### config.mk
export PLATFORM = asap7
export DESIGN_NAME = uart_txrx_core
export DESIGN_NICKNAME = d
export VERILOG_FILES = /design/src/rtl/uart_txrx_core.sv
export SDC_FILE = /design/constraint.sdc
export NUM_CORES = 1
export LEC_CHECK = 0
export BUFFER_PORTS_ARGS = -buffer_cell BUFx2_ASAP7_75t_R
export CAP_MARGIN = 30
export CORE_UTILIZATION = 53
export CORNER = TC
export DETAILED_ROUTE_END_ITERATION = 6
export GPL_TIMING_DRIVEN = 0
export HOLD_SLACK_MARGIN = 15.0
export MAX_ROUTING_LAYER = M5
export PLACE_DENSITY = 0.77
export SLEW_MARGIN = 20
export SYNTH_ARGS = -nofsm -noshare
export SYNTH_HDL_FRONTEND = slang
export SYNTH_SLANG_ARGS = --single-unit
### constraint.sdc
# times in ps, capacitances in fF
create_clock -name clk -period 560 [get_ports clk]
set_input_delay 56 -clock clk [delete_from_list [all_inputs] [get_ports clk]]
set_output_delay 56 -clock clk [all_outputs]
set_load 1 [all_outputs]
### src/rtl/uart_txrx_core.sv
// Full-duplex UART core: independent TX and RX state machines that share only the
// clock and reset. Parity, stop-bit count and data width are set by parameters.
module uart_txrx_core #(
    parameter int unsigned SYS_FREQ    = 50_000_000,
    parameter int unsigned BAUD_RATE   = 115200,
    parameter int unsigned DATA_SIZE   = 8,
    parameter int unsigned PARITY_MODE = 0,
    parameter int unsigned STOP_BITS   = 1
) (
    input  logic                 clk,
    input  logic                 reset_n,
    input  logic                 rx,
    output logic                 tx,
    input  logic [DATA_SIZE-1:0] din,
    input  logic                 send_req,
    output logic                 send_ack,
    output logic [DATA_SIZE-1:0] dout,
    output logic                 recv_req,
    input  logic                 recv_ack,
    output logic                 parity_err,
    output logic                 frame_err,
    output logic                 overrun_err
);

    localparam int unsigned CLKS_PER_BIT = SYS_FREQ / BAUD_RATE;
    localparam int unsigned CNT_W        = $clog2(CLKS_PER_BIT);
    localparam int unsigned BIT_W        = $clog2(DATA_SIZE);

    localparam logic [CNT_W-1:0] BaudLast  = CNT_W'(CLKS_PER_BIT - 1);
    localparam logic [CNT_W-1:0] BaudMid   = CNT_W'(CLKS_PER_BIT / 2);
    localparam logic [BIT_W-1:0] DataLast  = BIT_W'(DATA_SIZE - 1);
    localparam logic [BIT_W-1:0] StopLast  = BIT_W'(STOP_BITS - 1);
    localparam logic             HasParity = (PARITY_MODE != 0);
    localparam logic             ParOdd    = (PARITY_MODE == 2);

    typedef enum logic [2:0] {StIdle, StStart, StData, StParity, StStop} state_e;

    // ------------------------------------------------------------------ TX
    state_e               tx_state_q, tx_state_d;
    logic [CNT_W-1:0]     tx_baud_q, tx_baud_d;
    logic [BIT_W-1:0]     tx_bit_q, tx_bit_d;
    logic [DATA_SIZE-1:0] tx_data_q, tx_data_d;
    logic                 tx_baud_end;

    assign tx_baud_end = (tx_baud_q == BaudLast);

    always_ff @(posedge clk or negedge reset_n) begin
        if (!reset_n) begin
            tx_state_q <= StIdle;
            tx_baud_q  <= '0;
            tx_bit_q   <= '0;
            tx_data_q  <= '0;
        end else begin
            tx_state_q <= tx_state_d;
            tx_baud_q  <= tx_baud_d;
            tx_bit_q   <= tx_bit_d;
            tx_data_q  <= tx_data_d;
        end
    end

    always_comb begin
        tx_state_d = tx_state_q;
        tx_bit_d   = tx_bit_q;
        tx_data_d  = tx_data_q;
        tx_baud_d  = tx_baud_end ? '0 : tx_baud_q + CNT_W'(1);
        unique case (tx_state_q)
            StIdle: begin
                tx_baud_d = '0;
                tx_bit_d  = '0;
                if (send_req) begin
                    tx_data_d  = din;
                    tx_state_d = StStart;
                end
            end
            StStart: if (tx_baud_end) tx_state_d = StData;
            StData: begin
                if (tx_baud_end) begin
                    if (tx_bit_q == DataLast) begin
                        tx_bit_d   = '0;
                        tx_state_d = HasParity ? StParity : StStop;
                    end else begin
                        tx_bit_d = tx_bit_q + BIT_W'(1);
                    end
                end
            end
            StParity: if (tx_baud_end) tx_state_d = StStop;
            StStop: begin
                if (tx_baud_end) begin
                    if (tx_bit_q == StopLast) begin
                        tx_bit_d   = '0;
                        tx_state_d = StIdle;
                    end else begin
                        tx_bit_d = tx_bit_q + BIT_W'(1);
                    end
                end
            end
            default: tx_state_d = StIdle;
        endcase
    end

    always_comb begin
        tx       = 1'b1;
        send_ack = 1'b0;
        unique case (tx_state_q)
            StIdle:   send_ack = send_req;
            StStart:  tx = 1'b0;
            StData:   tx = tx_data_q[tx_bit_q];
            StParity: tx = (^tx_data_q) ^ ParOdd;
            StStop:   tx = 1'b1;
            default:  tx = 1'b1;
        endcase
    end

    // ------------------------------------------------------------------ RX
    logic                 rx_meta_q, rx_sync_q, rx_prev_q;
    state_e               rx_state_q, rx_state_d;
    logic [CNT_W-1:0]     rx_baud_q, rx_baud_d;
    logic [BIT_W-1:0]     rx_bit_q, rx_bit_d;
    logic [DATA_SIZE-1:0] rx_shift_q, rx_shift_d;
    logic                 rx_par_q, rx_par_d;
    logic [DATA_SIZE-1:0] dout_q, dout_d;
    logic                 recv_req_q, recv_req_d;
    logic                 perr_q, perr_d, ferr_q, ferr_d, ovr_q, ovr_d;
    logic                 rx_mid, rx_end, frame_done, par_bad, accept;

    assign rx_mid = (rx_baud_q == BaudMid);
    assign rx_end = (rx_baud_q == BaudLast);

    always_ff @(posedge clk or negedge reset_n) begin
        if (!reset_n) begin
            rx_meta_q  <= 1'b1;
            rx_sync_q  <= 1'b1;
            rx_prev_q  <= 1'b1;
            rx_state_q <= StIdle;
            rx_baud_q  <= '0;
            rx_bit_q   <= '0;
            rx_shift_q <= '0;
            rx_par_q   <= 1'b0;
            dout_q     <= '0;
            recv_req_q <= 1'b0;
            perr_q     <= 1'b0;
            ferr_q     <= 1'b0;
            ovr_q      <= 1'b0;
        end else begin
            rx_meta_q  <= rx;
            rx_sync_q  <= rx_meta_q;
            rx_prev_q  <= rx_sync_q;
            rx_state_q <= rx_state_d;
            rx_baud_q  <= rx_baud_d;
            rx_bit_q   <= rx_bit_d;
            rx_shift_q <= rx_shift_d;
            rx_par_q   <= rx_par_d;
            dout_q     <= dout_d;
            recv_req_q <= recv_req_d;
            perr_q     <= perr_d;
            ferr_q     <= ferr_d;
            ovr_q      <= ovr_d;
        end
    end

    always_comb begin
        rx_state_d = rx_state_q;
        rx_bit_d   = rx_bit_q;
        rx_shift_d = rx_shift_q;
        rx_par_d   = rx_par_q;
        rx_baud_d  = rx_end ? '0 : rx_baud_q + CNT_W'(1);
        unique case (rx_state_q)
            StIdle: begin
                rx_baud_d = '0;
                rx_bit_d  = '0;
                if (rx_prev_q && !rx_sync_q) rx_state_d = StStart;
            end
            StStart: begin
                // A line that is high again at mid-start was only a glitch.
                if (rx_mid && rx_sync_q) rx_state_d = StIdle;
                else if (rx_end)         rx_state_d = StData;
            end
            StData: begin
                if (rx_mid) rx_shift_d[rx_bit_q] = rx_sync_q;
                if (rx_end) begin
                    if (rx_bit_q == DataLast) begin
                        rx_bit_d   = '0;
                        rx_state_d = HasParity ? StParity : StStop;
                    end else begin
                        rx_bit_d = rx_bit_q + BIT_W'(1);
                    end
                end
            end
            StParity: begin
                if (rx_mid) rx_par_d = rx_sync_q;
                if (rx_end) rx_state_d = StStop;
            end
            // The frame ends at mid first stop bit so the next start edge is never missed.
            StStop: if (rx_mid) rx_state_d = StIdle;
            default: rx_state_d = StIdle;
        endcase
    end

    always_comb begin
        frame_done = (rx_state_q == StStop) && rx_mid;
        par_bad    = HasParity && (rx_par_q != ((^rx_shift_q) ^ ParOdd));
        accept     = frame_done && (!recv_req_q || recv_ack);
        dout_d     = accept ? rx_shift_q : dout_q;
        recv_req_d = accept ? 1'b1 : (recv_ack ? 1'b0 : recv_req_q);
        perr_d     = frame_done && par_bad;
        ferr_d     = frame_done && !rx_sync_q;
        ovr_d      = frame_done && !accept;
    end

    assign dout        = dout_q;
    assign recv_req    = recv_req_q;
    assign parity_err  = perr_q;
    assign frame_err   = ferr_q;
    assign overrun_err = ovr_q;

endmodule

==> results.md <==
* Status: complete, no violations
* HPWL Detailed at 574 um
* Wire length per cell at 1.52 um
* Post-Place Worst Slack at 254 ps
* Post-synthesis simple-gate area fraction at 26.3%
* Startpoint types: register
* Syn. warnings at 1
* Setup TNS at 0 ps
* Clock skew at 6.04 ps
* Port Buf Inserts at 25
* GRT overflow at 0
* Syn avg cell area at 0.149 sq um
* Crit. End Element: output pin
* Post-synthesis sequential area ratio at 48.0%
* Clock root cell: BUFx2
* Worst r2r path cells at 6
* DR iter-0 viols at 29
* Hold buffer count at CTS at 11
* Compound-Gate Fraction of Synth Area at 16.2%
* Core outline area at 86.3 sq um
* Filler cells at 443
* Hold Crit Class: primary input to register
* Top-area cell type share of the netlist area at 48.0%
* Register area at 22.7 sq um
* Tcrit/Tclk final at 67.1%
* CP cell instances: INVx1, OR2x2, BUFx3, NOR2x2, BUFx3, BUFx2
* Cells after DPL at 471
* Num CTS Buffers at 9
* Residual DRC at 0
* FF-to-FF Start: rx_baud_q[5]
* CTS tree: built
* Layout area overhead at 20.7%
* Fraction of layout cells with a size suffix above 1 at 32.9%
* Crit Path Category: register to output pin
* Worst slew pin tran at 65.6 ps
* Final Cell Area at 57.1 sq um
* Final worst slack at 184 ps
* Worst R2R End: rx_shift_q[6]
* Mapped Cells at 317
* Final setup fails at 0
* CTS clock-pin slew for the worst setup and hold paths at 31 ps
* Fmax at 2660 MHz
* CP dominant cell by count: BUFx3
* Maxcap violations at 0
* # resized after CTS at 0
* FP Rows at 34
* Total Routed Length at 758 um
* Routability congestion estimate from global placement at 0.550
* Placed Area at 54.4 sq um
* Longest Clk Path Bufs at 2
* Hold Fails Final Rpt at 0
* Max VDD drop at 1470 uV
* Hold Path Origin: recv_ack
* Final non-filler cell total at 499
* Area share of xor/xnor cells in the synthesized design at 4.06%
* First-pass GRT wire length at 1.34 mm
* Starting Density at 54.9%
* Area of the multi-input gates at 22.0 sq um
* Post-Syn Area at 47.4 sq um
* Final Util at 66.2%
* Relative slew slack at 79.5%
* Largest net degree at the start of global routing at 25
* CP max stage cell: DFFASRHQNx1
* FFs w/ async S/R, synth at 100%
* R2R Setup Slk at 264 ps
* Hold Crit Endpoint: overrun_err
* Ant diodes at 0
* Die area at 131 sq um
* Htree depth at 3
* CP arrival at 320 ps
* Synth unique cells at 37
* PD cells at 4320 mW/mm^2
* DIE HEIGHT at 11.5 um
* Post-CTS Setup Bufs at 0
* Post-synth top flop: DFFASRHQNx1
* Req. time, crit path at 504 ps
* Top cells by area, synth: DFFASRHQNx1 (48%), AND2x2 (5.2%), NAND2x1 (3.7%)
* Vias per inst at 6.25
* Via count at 3,119
* Crit Path Max Fanout at 10
* Leak at 45.3 nW
* CP peak stage delay at 81 ps
* Clock Sinks at 60
* Hold Crit Depth at 4
* Vias in the first global route at 3,022
* Dominant cell type by area after synthesis: DFFASRHQNx1
* Adder-Cell Fraction of Synth Area at 0%
* Global Route Usage Sum at 10.1%
* Nets@finish at 439
* Register bit total from synthesis at 60
* Worst skew pair latency at 63 ps
* First-pass DRT Iterations at 4
* Min Tclk post-route at 376 ps
* Final Max Slew Viols at 0
* RSZ-0062 raised after global routing: no
* DRT antenna net count at 0
* Most frequent cells in the layout: DFFASRHQNx1 (60), TIEHIx1 (60), BUFx2 (52), INVx1 (31), AND2x2 (28)
* I/O pin total at 27
* Largest family of logic cells by synthesized area: simple AND/OR/NAND/NOR gates
* Die width at 11.5 um
==> per-layer routing <==
metal | wire (um) | track usage (%) | part of all wire (%) | vias to the layer above
M6 | 0 | - | 0 | 0
M2 | 269 | 16.2 | 35 | 1709
M7 | 0 | - | 0 | -
M4 | 56 | 1.95 | 7.4 | 37
M3 | 397 | 15.9 | 52 | 145
M5 | 36 | 3.79 | 4.7 | 0
M1 | - | - | - | 1228
==> final cells by class <==
class / count / area share (%)
Buffer: 12 / 1.89
Inverter: 32 / 2.48
Clock buffer: 15 / 3.14
Multi-Input combinational cell: 211 / 38.6
Clock inverter: 1 / 0.153
Sequential cell: 60 / 39.8
Timing Repair Buffer: 39 / 5.84
Tap cell: 68 / 3.47
Tie cell: 61 / 4.67
==> cells in the mapped netlist, drive strengths merged, types with 2 or more instances <==
| cell type | number |
|---|---|
| NOR2 | 15 |
| AOI21 | 11 |
| OAI21 | 15 |
| AOI211 | 2 |
| OA21 | 7 |
| AO221 | 3 |
| AO21 | 13 |
| AND3 | 17 |
| AO22 | 2 |
| OR4 | 12 |
| NAND2 | 20 |
| OA211 | 6 |
| INV | 32 |
| AND2 | 32 |
| OR2 | 13 |
| XNOR2 | 8 |
| OR3 | 19 |
| DFFASRHQN | 60 |
| OR5 | 4 |
| BUF | 12 |
| XOR2 | 4 |
==> registers in the layout (all words and copies together) (netlist names) <==
name / count
rx_baud_q: 9
tx_baud_q: 9
dout: 8
rx_shift_q: 8
tx_data_q: 8
rx_bit_q: 3
rx_state_q: 3
tx_bit_q: 3
tx_state_q: 3
frame_err: 1
overrun_err: 1
recv_req: 1
rx_meta_q: 1
rx_prev_q: 1
rx_sync_q: 1
==> worst max path at each step <==
stage                    end  slack (ps)           from  cells past startpoint
2_1_floorplan  rx_shift_q[6]         284   rx_baud_q[1]                      7
4_1_cts             send_ack         183  tx_state_q[2]                      6
6_report            send_ack         184  tx_state_q[2]                      6
3_3_place_gp        send_ack         255  tx_state_q[2]                      6
5_1_grt             send_ack         167  tx_state_q[2]                      6
3_5_place_dp        send_ack         254  tx_state_q[2]                      6
==> power breakdown <==
| group | switching [mW] | internal [mW] | leakage [nW] | total (mW) |
|---|---|---|---|---|
| Combinational | 0.0228 | 0.0240 | 33.1 | 0.0468 |
| Clock | 0.0452 | 0.0569 | 2.35 | 0.102 |
| Sequential | 0.00700 | 0.0912 | 9.81 | 0.0982 |
==> stage by stage <==
| step | power [mW] | hold WS [ps] |
|---|---|---|
| after floorplan | 0.137 | 29.3 |
| after global placement | 0.144 | 47.0 |
| after detailed placement | 0.146 | 47.6 |
| after CTS | 0.249 | 16.7 |
| after global routing | 0.257 | 16.4 |
| final | 0.247 | 20.2 |
==> logic make-up (layout without fill, tap and decap cells) <==
| group | after synthesis | count (layout) |
|---|---|---|
| AO/OA/AOI/OAI | 65 | 65 |
| XOR/XNOR | 12 | 12 |
| buffers and inverters | 44 | 99 |
| flip-flops | 60 | 60 |
| other | 2 | 61 |
| AND/OR/NAND/NOR | 134 | 134 |
==> critical path, delay by kind of cell (launching register included) <==
family / cells / cell delay, ps
buffers and inverters: 4 / 120
DFF: 1 / 81
and+or+nand+nor: 2 / 55
Note: power is estimated with default switching activity, not from simulation.
